## config.mk

```make
export PLATFORM = asap7
export DESIGN_NAME = uart_transmitter
export DESIGN_NICKNAME = d
export VERILOG_FILES = /design/src/rtl/uart_transmitter.sv
export SDC_FILE = /design/constraint.sdc
export NUM_CORES = 1
export LEC_CHECK = 0
export BUFFER_PORTS_ARGS = -buffer_cell BUFx4_ASAP7_75t_R
export CAP_MARGIN = 20
export CORE_AREA = 2.5 2.5 9.6 9.8
export CORNER = WC
export DETAILED_ROUTE_END_ITERATION = 10
export DIE_AREA = 0 0 12.1 12.3
export PLACE_DENSITY = 0.75
export SYNTH_ARGS = -nofsm -noshare
export SYNTH_HDL_FRONTEND = slang
export SYNTH_SLANG_ARGS = --single-unit
```

## constraint.sdc

```tcl
# times in ps, capacitances in fF
create_clock -name clk -period 435 [get_ports clk]
set_input_delay 21.75 -clock clk [delete_from_list [all_inputs] [get_ports clk]]
set_output_delay 21.75 -clock clk [all_outputs]
set_load 0.5 [all_outputs]
```

## src/rtl/uart_transmitter.sv

```systemverilog
// UART transmitter: 8 data bits sent LSB first, optional parity bit, one or two
// stop bits. A single holding register lets the next byte be queued while a frame
// is on the line, so back-to-back frames go out with no idle gap between them.
module uart_transmitter #(
  parameter int CLKS_PER_BIT = 16,
  parameter int PARITY_EN    = 0,
  parameter int PARITY_ODD   = 0,
  parameter int STOP_BITS    = 1
) (
  input  logic       clk,
  input  logic       rst,
  input  logic [7:0] din,
  input  logic       valid,
  output logic       ready,
  output logic       tx,
  output logic       busy,
  output logic       done
);

  localparam int CNT_W = $clog2(CLKS_PER_BIT);
  localparam logic [CNT_W-1:0] BIT_LAST  = CNT_W'(CLKS_PER_BIT - 1);
  localparam logic             STOP_LAST = 1'(STOP_BITS - 1);

  typedef enum logic [2:0] {
    IDLE   = 3'd0,
    START  = 3'd1,
    DATA   = 3'd2,
    PARITY = 3'd3,
    STOP   = 3'd4
  } state_t;

  state_t           state_r;
  logic [CNT_W-1:0] bit_cnt_r;
  logic [2:0]       data_idx_r;
  logic             stop_idx_r;
  logic [7:0]       shift_r;
  logic             parity_r;
  logic [7:0]       hold_r;
  logic             hold_full_r;
  logic             tx_r;
  logic             done_r;

  logic             accept_s;
  logic             bit_end_s;
  logic             last_stop_s;
  logic             hold_capture_s;

  // Parity over the data byte; odd parity inverts the plain XOR.
  function automatic logic frame_parity(input logic [7:0] data);
    frame_parity = (^data) ^ (PARITY_ODD != 0);
  endfunction

  assign accept_s       = valid && ~hold_full_r;
  assign bit_end_s      = (bit_cnt_r == BIT_LAST);
  assign last_stop_s    = (state_r == STOP) && bit_end_s && (stop_idx_r == STOP_LAST);
  // A byte arriving while a frame is on the line is parked in the holding
  // register, except at the final stop cycle where it goes straight to the shifter.
  assign hold_capture_s = (state_r != IDLE) && ~last_stop_s;

  assign ready = ~hold_full_r;
  assign busy  = (state_r != IDLE);
  assign tx    = tx_r;
  assign done  = done_r;

  // Frame sequencer: state, bit timing, shifter, holding register and the
  // registered tx/done outputs. tx is loaded with the value of the bit being entered.
  always_ff @(posedge clk or posedge rst) begin
    if (rst) begin
      state_r     <= IDLE;
      bit_cnt_r   <= {CNT_W{1'b0}};
      data_idx_r  <= 3'd0;
      stop_idx_r  <= 1'b0;
      shift_r     <= 8'h00;
      parity_r    <= 1'b0;
      hold_r      <= 8'h00;
      hold_full_r <= 1'b0;
      tx_r        <= 1'b1;
      done_r      <= 1'b0;
    end else begin
      done_r <= 1'b0;

      if (state_r == IDLE) begin
        bit_cnt_r <= {CNT_W{1'b0}};
      end else if (bit_end_s) begin
        bit_cnt_r <= {CNT_W{1'b0}};
      end else begin
        bit_cnt_r <= bit_cnt_r + CNT_W'(1);
      end

      if (accept_s && hold_capture_s) begin
        hold_r      <= din;
        hold_full_r <= 1'b1;
      end

      case (state_r)
        IDLE: begin
          if (hold_full_r) begin
            shift_r     <= hold_r;
            parity_r    <= frame_parity(hold_r);
            hold_full_r <= 1'b0;
            state_r     <= START;
            tx_r        <= 1'b0;
          end else if (accept_s) begin
            shift_r  <= din;
            parity_r <= frame_parity(din);
            state_r  <= START;
            tx_r     <= 1'b0;
          end else begin
            tx_r <= 1'b1;
          end
        end
        START: begin
          if (bit_end_s) begin
            state_r    <= DATA;
            data_idx_r <= 3'd0;
            tx_r       <= shift_r[0];
          end
        end
        DATA: begin
          if (bit_end_s) begin
            if (data_idx_r == 3'd7) begin
              if (PARITY_EN != 0) begin
                state_r <= PARITY;
                tx_r    <= parity_r;
              end else begin
                state_r    <= STOP;
                stop_idx_r <= 1'b0;
                tx_r       <= 1'b1;
              end
            end else begin
              data_idx_r <= data_idx_r + 3'd1;
              shift_r    <= {1'b0, shift_r[7:1]};
              tx_r       <= shift_r[1];
            end
          end
        end
        PARITY: begin
          if (bit_end_s) begin
            state_r    <= STOP;
            stop_idx_r <= 1'b0;
            tx_r       <= 1'b1;
          end
        end
        STOP: begin
          if (bit_end_s) begin
            if (stop_idx_r != STOP_LAST) begin
              stop_idx_r <= stop_idx_r + 1'b1;
              tx_r       <= 1'b1;
            end else begin
              done_r <= 1'b1;
              if (hold_full_r) begin
                shift_r     <= hold_r;
                parity_r    <= frame_parity(hold_r);
                hold_full_r <= 1'b0;
                state_r     <= START;
                tx_r        <= 1'b0;
              end else if (accept_s) begin
                shift_r  <= din;
                parity_r <= frame_parity(din);
                state_r  <= START;
                tx_r     <= 1'b0;
              end else begin
                state_r <= IDLE;
                tx_r    <= 1'b1;
              end
            end
          end
        end
        default: begin
          state_r <= IDLE;
          tx_r    <= 1'b1;
        end
      endcase
    end
  end

endmodule

```

==> results.toml, run 1 <==
[timing]
clock.fmax_mhz = 2371
hold_violations = 0
rsz0062_at_grt = "false"
fin_skew_ps = 6.009
max-slew-margin-rel = 0.4052
fin_setup_tns_ps = 0
worst_slew_pin_slew_ps = 190.3
period_needed_ps = 421.7
drv_slew = 0
period_share = 0.9695
setup_viol = 0

[cts]
clock_sinks = 29
insertion_delay_ps = 72
ctsResizeCount = 0
htree_levels = 2
root_buffer = "BUFx2"
clock_path_buffers = 2
cts_tree = "built"
path_clk_slew_ps = 41
cts_buffers = 5

[yosys]
yosys.area_share.xor_xnor = 0.006166
synthAdderAreaFrac = 0
yosysTopAreaCell = "DFFASRHQNx1"
synth_seq_cells = 29
netlist_area_um2 = 26.01
synth_comb_area_leader = "compound AO/OA/AOI/OAI gates"
avgSynthCellArea_um2 = 0.1453
yosys.area_share.simple = 0.1687
syn_inst = 179
synth_top_area_frac = 0.4226
yosysWarnings = 1
netlist_top_cells_area = "DFFASRHQNx1 42%, OA31x2 6.7%, AO211x2 6.3%"
yosysSeqAreaShare = 0.4226
synth_compound_area_frac = 0.3201
synthDistinctLibCells = 27

[worst_setup_path]
crit_chain = "INVx2 -> AOI221x1 -> BUFx2 -> AOI21x1 -> OA31x2"
rr_endpoint = "shift_r[1]"
ff2ff_path_depth = 5
worstSetupStartpointType = "register"
crit_type = "reg2reg"
crit_path_max_fanout = 11
critPathRequiredTime_ps = 480
arrival_ps = 466
critPathCaptureType = "register"
reg2reg_from = "state_r[2]"
ff2ff_setup_slack_ps = 13
slowest_stage = "DFFASRHQNx1"
cpPeakStageDelay_ps = 109

[drt]
vias = 1793
drtIter0Drc = 55
drt-pass1-iter-count = 2
drt-vias-per-instance = 6.183
wl_per_cell_um = 1.614
postRouteWirelength_um = 468
drc = 0
drtAntennaViolNets = 0

[placement]
gp_congestion = 0.5064
numPortBuffers = 14
dp_hpwl_um = 344.2

[run]
cap_viol_max_count = 0

[power_and_ir_drop]
power_density_nw_per_um2 = 11030
max-vdd-ir-drop_v = 0.002596
power.leakage_nw = 292.7

[finish]
final_nets = 249
num_antenna_cells = 0
drive_gt1_frac = 0.4118
utilization = 0.6396
area_delta_synth_final_pct = 21.19
fillerInstances = 274

[floorplan]
ios = 15
fp.dieW_um = 12.10
core_area_um2 = 49.28
dieHeight_um = 12.30
num_rows = 26
start_util = 0.5278
dieArea_um2 = 148.8

[global_routing]
grt_max_degree = 30
grt_pass1_wl_um = 769
gr-total-overflow = 0
grt_use_total = 0.03865
grt_pass1_vias = 1661

[hold_path]
min_path_type = "in2async"

[run_status]
status = "finished clean"
-- where the power goes --
part           switching (W)  leakage [nW]  internal (W)
sequential         0.0000195          71.5      0.000101
combinational      0.0000834           212      0.000107
clock              0.0000195          8.96     0.0000169
total               0.000122           293      0.000225
-- per-stage QoR --
stage	hold WS (ps)	area [µm²]	setup WS, ps	instances	total power (W)
floorplan	36.60	27.29	-10.11	207	0.0002836
CTS	0.6161	31.45	14.98	289	0.0003468
global placement	75.11	30.25	27.34	274	0.0003082
finish	1.357	31.52	13.28	290	0.0003477
detailed placement	75.33	30.25	23.67	274	0.0003101
global route	2.789	31.52	0.6743	290	0.0003605
-- timing repair --
item / 4_1_cts / 5_1_grt
hold endpoints to repair: 8 / 0
endpoints found under the setup margin: 0 / 1
hold buffers: 8 / 0
setup buffers: 0 / 1
-- state kept, by name (all words and copies together) (netlist names) --
| register | flops |
|---|---|
| data_idx_r | 3 |
| bit_cnt_r | 4 |
| tx | 1 |
| done | 1 |
| shift_r | 8 |
| hold_r | 8 |
| state_r | 3 |
| hold_full_r | 1 |
-- worst max-delay path, delay by kind of cell (launching register included) --
kind,cells,cell delay [ps]
AOI/OAI and AO/OA,3,174
buffers and inverters,2,109
DFF,1,109
-- layer usage --
metal	global-route usage	vias to the layer above	wire, µm
M1	-	702	-
M2	0.08356	1006	183
M3	0.07306	72	225
M4	0.02038	13	44
M5	0.01126	0	14
M6	0	0	0
M7	0	-	0
-- synth_stat cells --
| cell type | number |
|---|---|
| DFFASRHQNx1 | 29 |
| INVx1 | 26 |
| AND2x2 | 15 |
| AO21x1 | 15 |
| NAND2x1 | 14 |
| OA21x2 | 11 |
| BUFx2 | 10 |
| OA211x2 | 9 |
| AND3x1 | 8 |
| OA31x2 | 8 |
| AO211x2 | 7 |
| OR3x1 | 5 |
| AOI21x1 | 4 |
| OAI21x1 | 3 |
| BUFx3 | 2 |
| OR5x1 | 2 |
| AND5x1 | 1 |
| AO221x1 | 1 |
| AO33x2 | 1 |
| AOI221x1 | 1 |
| INVx2 | 1 |
| NOR2x1 | 1 |
| NOR3x1 | 1 |
| OAI22x1 | 1 |
| OR4x2 | 1 |
| TIEHIx1 | 1 |
| XOR2x2 | 1 |
-- layout make-up --
| class | count | area [µm²] | share of cell area |
|---|---|---|---|
| sequential | 29 | 10.99 | 0.3488 |
| clock buffer | 7 | 0.6124 | 0.01943 |
| inverter | 27 | 1.210 | 0.03839 |
| multi-input combinational | 110 | 12.87 | 0.4084 |
| tie | 29 | 1.268 | 0.04024 |
| tap | 52 | 1.516 | 0.04810 |
| timing repair buffer | 36 | 3.047 | 0.09667 |
-- cells by family (layout without fill, tap and decap cells) --
group	Yosys count	count (layout)
AO/OA/AOI/OAI	61	61
AND/OR/NAND/NOR	48	48
buffers and inverters	39	70
flip-flops	29	29
other	1	29
XOR/XNOR	1	1
-- layout by cell type (no fill, tap or decap) --
cell         instances
NOR3x1               1
TIEHIx1             29
AND5x1               1
OR5x1                2
AOI21x1              4
NAND2x1             14
AO33x2               1
BUFx3                1
OA21x2              11
INVx2                2
OR3x1                5
BUFx2               27
AO211x2              7
OA211x2              9
BUFx8                1
BUFx4               14
NOR2x1               1
DFFASRHQNx1         29
AO21x1              15
AND3x1               8
INVx1               25
AO221x1              1
AOI221x1             1
OAI21x1              3
AND2x2              15
XOR2x2               1
OAI22x1              1
OA31x2               8
OR4x2                1
-- worst max path at each step --
stage,from,end,slack [ps]
finish,state_r[2],shift_r[1],13
global route,state_r[2],shift_r[1],0.7
CTS,state_r[2],shift_r[1],15
detailed placement,bit_cnt_r[0],data_idx_r[2],24
global placement,state_r[2],shift_r[6],27
floorplan,state_r[2],shift_r[0],-10
Power figures use the tool's default switching activity.
==> inputs of run 2 (changes only) <==
--- a/config.mk
+++ b/config.mk
@@ -11,6 +11,7 @@
 export CORNER = WC
 export DETAILED_ROUTE_END_ITERATION = 10
 export DIE_AREA = 0 0 12.1 12.3
+export MAX_ROUTING_LAYER = M5
 export PLACE_DENSITY = 0.75
 export SYNTH_ARGS = -nofsm -noshare
 export SYNTH_HDL_FRONTEND = slang
==> results.toml, run 2 (synthesis gave the netlist of run 1 again) <==
[worst_setup_path]
crit_chain = "OR4x2 -> BUFx3 -> OR5x1 -> AOI21x1 -> AO21x1"
crit_type = "reg2reg"
arrival_ps = 462
slowest_stage = "DFFASRHQNx1"
crit_path_max_fanout = 13
cpPeakStageDelay_ps = 124
critPathRequiredTime_ps = 482
critPathCaptureType = "register"
path_delay_family = "simple AND/OR/NAND/NOR gates"
ff2ff_path_depth = 5
worstSetupStartpointType = "register"
critical_path_buf_inv_count = 1
path_depth = 5

[finish]
num_antenna_cells = 0
final_nets = 251
area_delta_synth_final_pct = 22.03
utilization = 0.6441
final_cell_mix = "29 x DFFASRHQNx1, 29 x TIEHIx1, 28 x BUFx2, 25 x INVx1"
stdcell_area_um2 = 31.74
drive_gt1_frac = 0.4167
reg.largest.list = "hold_r (8), shift_r (8), bit_cnt_r (4)"

[timing]
hold_violations = 0
rsz0062_at_grt = "false"
fin_skew_ps = 6.849
worst_slew_pin_slew_ps = 191.5
max-slew-margin-rel = 0.4014
hold_slack_ps = 17.82
period_share = 0.9543
period_needed_ps = 415.1
setup_viol = 0
fin_ws_ps = 19.87
clock.fmax_mhz = 2409
drv_slew = 0
fin_setup_tns_ps = 0

[floorplan]
dieHeight_um = 12.30
num_rows = 26
fp.dieW_um = 12.10
ios = 15
core_area_um2 = 49.28
start_util = 0.5278
dieArea_um2 = 148.8

[global_routing]
gr-total-overflow = 0
grt_pass1_wl_um = 759
grt_pass1_vias = 1662
grt_max_degree = 30
grt_use_total = 0.04959

[cts]
clock_path_buffers = 2
cts_tree = "built"
root_buffer = "BUFx2"
htree_levels = 2
ctsResizeCount = 0
insertion_delay_ps = 73
clock_sinks = 29
cts_buffers = 5
path_clk_slew_ps = 39

[hold_path]
min_path_cells = 3
min_path_type = "in2reg"

[run_status]
status = "finished clean"

[drt]
drt-pass1-iter-count = 4
drt-vias-per-instance = 6.079
wl_per_cell_um = 1.562
route.m3.wl_um = 216
drtAntennaViolNets = 0
maxUsedRoutingLayer = "M5"
vias = 1775
drtIter0Drc = 38
wl_m2_um = 171
postRouteWirelength_um = 456
dr_wl_m4_um = 50
drc = 0

[placement]
dpl_cell_area_um2 = 30.25
numPortBuffers = 14
pre_cts_ws_ps = 23.45
dp_hpwl_um = 342.9
gp_congestion = 0.5212

[power_and_ir_drop]
power.leakage_nw = 297.7
power_density_nw_per_um2 = 10980
max-vdd-ir-drop_v = 0.002374

[run]
cap_viol_max_count = 0
## run 2: what timing repair did
item / in CTS / in global routing
hold endpoints to repair: 9 / 0
setup buffers: 0 / 2
setup endpoints to repair: 0 / 8
hold buffers: 9 / 0
## run 2: cell type report
| cell class | count | area (µm²) |
|---|---|---|
| sequential | 29 | 10.99 |
| fill | 271 | 17.54 |
| tap | 52 | 1.516 |
| inverter | 27 | 1.210 |
| multi-input combinational | 110 | 12.87 |
| clock buffer | 7 | 0.6124 |
| timing repair buffer | 38 | 3.266 |
| tie | 29 | 1.268 |
## run 2: worst paths after layout
kind                              startpoint             to  slack, ps
worst max-delay path            bit_cnt_r[0]  data_idx_r[2]         20
worst min-delay path                  din[7]      hold_r[7]         18
worst max register to register  bit_cnt_r[0]  data_idx_r[2]         20
worst min register to register    shift_r[7]     shift_r[7]        102
max in group asynchronous                rst             tx        316
min in group asynchronous                rst   bit_cnt_r[1]         26
## run 2: stage by stage
step / std cells / power (W)
floorplan: 207 / 0.0002836
global placement: 274 / 0.0003081
detailed placement: 274 / 0.0003097
CTS: 290 / 0.0003465
global route: 292 / 0.0003619
finish: 292 / 0.0003484
## run 2: power by group
part / switching, W / internal, W
logic: 0.0000834 / 0.000109
registers: 0.0000186 / 0.000101
clock network: 0.0000191 / 0.0000169
## run 2: tightest hold or removal path: cells and delay by family
kind | cells | cell delay, ps
buffers and inverters | 2 | 61
AOI/OAI and AO/OA | 1 | 36
## run 2: routing by layer
layer	global-route usage	vias to the layer above
M7	-	-
M6	-	0
M5	0.01429	0
M4	0.02012	14
M3	0.07041	80
M2	0.08152	975
M1	-	706
==> inputs of run 3 (changes only) <==
--- a/config.mk
+++ b/config.mk
@@ -5,14 +5,16 @@
 export SDC_FILE = /design/constraint.sdc
 export NUM_CORES = 1
 export LEC_CHECK = 0
+export ABC_AREA = 1
 export BUFFER_PORTS_ARGS = -buffer_cell BUFx4_ASAP7_75t_R
 export CAP_MARGIN = 20
-export CORE_AREA = 2.5 2.5 9.6 9.8
+export CORE_AREA = 2.5 2.5 8.6 11.8
 export CORNER = WC
 export DETAILED_ROUTE_END_ITERATION = 10
-export DIE_AREA = 0 0 12.1 12.3
+export DIE_AREA = 0 0 11.1 14.3
 export MAX_ROUTING_LAYER = M5
 export PLACE_DENSITY = 0.75
+export SETUP_SLACK_MARGIN = 15.0
 export SYNTH_ARGS = -nofsm -noshare
 export SYNTH_HDL_FRONTEND = slang
 export SYNTH_SLANG_ARGS = --single-unit
==> results.toml, run 3 <==
[run_status]
status = "finished clean"

[drt]
drc = 0
vias = 1927
drt-pass1-iter-count = 3
wl_per_cell_um = 1.323
postRouteWirelength_um = 479
drtAntennaViolNets = 0
drt-vias-per-instance = 5.323
drtIter0Drc = 10

[finish]
drive_gt1_frac = 0.2297
final_common_cell = "INVx1"
final_nets = 306
reg.largest.list = "hold_r (8), shift_r (8), bit_cnt_r (4)"
final_cell_mix = "45 x INVx1, 39 x NOR2x1, 31 x BUFx2, 30 x OAI21x1"
area_delta_synth_final_pct = 23.81
stdcell_area_um2 = 35.33
num_antenna_cells = 0
utilization = 0.6556

[cts]
clock_sinks = 29
path_clk_slew_ps = 46
cts_tree = "built"
insertion_delay_ps = 74
htree_levels = 2
root_buffer = "BUFx2"
cts_buffers = 5
clock_path_buffers = 2

[run]
cap_viol_max_count = 0

[timing]
hold_violations = 0
drv_slew = 0
fin_skew_ps = 6.919
setup_viol = 0
fin_ws_ps = 33.42
rsz0062_at_grt = "false"
max-slew-margin-rel = 0.5620
period_needed_ps = 401.6
worst_slew_pin_slew_ps = 140.2
clock.fmax_mhz = 2490
fin_setup_tns_ps = 0
period_share = 0.9232

[power_and_ir_drop]
sw_frac_of_total = 0.3107
combPwrFrac = 0.155
max-vdd-ir-drop_v = 0.001182
p_seq_frac = 0.453
p_int_w = 0.00006865
p_sw_w = 0.00003114
power_density_nw_per_um2 = 2837
p_clk_frac = 0.391
power.leakage_nw = 425.7

[worst_setup_path]
cp-startpoint = "state_r[0]"
crit_path_frequent_cell = "NOR2x1"
endpoint = "shift_r[6]"
critPathCaptureType = "register"
crit_chain = "BUFx2 -> NAND3x1 -> BUFx4f -> NOR2x1 -> AOI21x1 -> NOR2x1 -> NOR2x1"
cpPeakStageDelay_ps = 128
worstSetupStartpointType = "register"
reg2reg_from = "state_r[0]"
crit_type = "reg2reg"
rr_endpoint = "shift_r[6]"
crit_path_max_fanout = 12
critPathRequiredTime_ps = 481
ff2ff_path_depth = 7
arrival_ps = 447
slowest_stage = "DFFASRHQNx1"
ff2ff_setup_slack_ps = 33

[yosys]
synth_top_area_frac = 0.3853
synth_seq_cells = 29
yosysTopAreaCell = "DFFASRHQNx1"
yosysSeqAreaShare = 0.3853
netlist_area_um2 = 28.53
synth-main-ff-cell = "DFFASRHQNx1"
post-synth-top-count-cell = "INVx1"
synthDistinctLibCells = 24
async_flop_share = 1.000
avgSynthCellArea_um2 = 0.1274
yosysWarnings = 1
synth_common_cells = "46 x INVx1, 39 x NOR2x1, 30 x OAI21x1"
netlist_top_cells_area = "DFFASRHQNx1 39%, OAI21x1 12%, NOR2x1 12%"
syn_inst = 224

[floorplan]
fp.dieW_um = 11.10
dieHeight_um = 14.30
ios = 15
start_util = 0.5295
core_area_um2 = 53.89
num_rows = 33
dieArea_um2 = 158.7

[global_routing]
grt_max_degree = 21
grt_use_total = 0.05050
grt_pass1_vias = 1805
grt_pass1_wl_um = 821
gr-total-overflow = 0

[hold_path]
min_path_type = "in2async"

[placement]
dp_hpwl_um = 378.9
numPortBuffers = 14
dpl_cell_area_um2 = 33.23
gp_congestion = 0.4998
pre_cts_ws_ps = 15.65
[run 3: cell types whose count changed after synthesis, sizes merged, moves of 5 or more]
cell | before | now
NAND2 | 14 | 21
OAI21 | 3 | 30
OA31 | 8 | 0
AOI21 | 4 | 18
OA211 | 9 | 0
AND2 | 15 | 3
INV | 27 | 48
OR3 | 5 | 0
NOR2 | 1 | 43
OA21 | 11 | 2
BUF | 12 | 6
AND3 | 8 | 3
AO211 | 7 | 0
[run 3: routing by layer]
metal | global-route usage | wire (µm) | vias to the layer above
M3 | 0.08375 | 272 | 55
M5 | 0.01256 | 14 | 0
M2 | 0.07528 | 159 | 1057
M7 | - | 0 | -
M1 | - | - | 804
M6 | - | 0 | 0
M4 | 0.01522 | 32 | 11
[run 3: area by class of cell]
class	count	area, µm²
clock buffers	7	0.6124
multi-input cells	140	14.62
fillers	313	18.56
inverters	48	2.172
tie cells	29	1.268
clock inverters	1	0.07290
flip-flops and latches	29	10.99
well taps	66	1.925
repair buffers	42	3.660
[run 3: critical path: cells and delay by family, from the launching register on]
kind / cells / cell delay (ps)
compound gates: 1 / 24
flops: 1 / 128
buf+inv: 2 / 111
simple gates: 4 / 108
[run 3: logic make-up (layout without fill, tap and decap cells)]
family                 Yosys count  after routing  share of synthesized area
flip-flops                      29             29                     0.3853
AND/OR/NAND/NOR                 75             75                     0.2540
other                            1             29                   0.001533
buffers and inverters           54             98                     0.1007
AO/OA/AOI/OAI                   65             65                     0.2586
[run 3: how the worst min path moves through the flow]
stage           start   endpoint  slack [ps]  cells after the start
6_report          rst  hold_r[6]           8                      3
5_1_grt        din[3]  hold_r[3]           4                      4
4_1_cts        din[4]  hold_r[4]           5                      4
3_5_place_dp   din[0]  hold_r[0]          69                      3
3_3_place_gp   din[0]  hold_r[0]          68                      3
2_1_floorplan  din[0]  hold_r[0]          26                      2
[run 3: power groups by stage]
| stage | registers [W] | logic [W] | clock network [W] |
|---|---|---|---|
| 2_1_floorplan | 0.0000467 | 0.0000113 | 0 |
| 3_3_place_gp | 0.0000467 | 0.0000144 | 0 |
| 3_5_place_dp | 0.0000468 | 0.0000145 | 0 |
| 4_1_cts | 0.0000454 | 0.0000156 | 0.0000401 |
| 5_1_grt | 0.0000455 | 0.0000166 | 0.0000419 |
| 6_report | 0.0000454 | 0.0000156 | 0.0000392 |
[run 3: what timing repair did]
item / 4_1_cts / 5_1_grt
setup buffers: 2 / 6
setup endpoints to repair: 8 / 17
gates resized for setup: 0 / 1
hold buffers: 9 / 0
pin swaps: 1 / 3
hold endpoints to repair: 26 / 0
gates cloned: 0 / 0
[run 3: metrics by stage]
stage | instances | hold slack, ps | total power, W
final | 362 | 7.963 | 0.0001002
after global routing | 362 | 3.934 | 0.0001041
after CTS | 356 | 5.340 | 0.0001012
after detailed placement | 337 | 69.23 | 0.00006127
after global placement | 337 | 68.35 | 0.00006116
after floorplan | 252 | 25.83 | 0.00005801
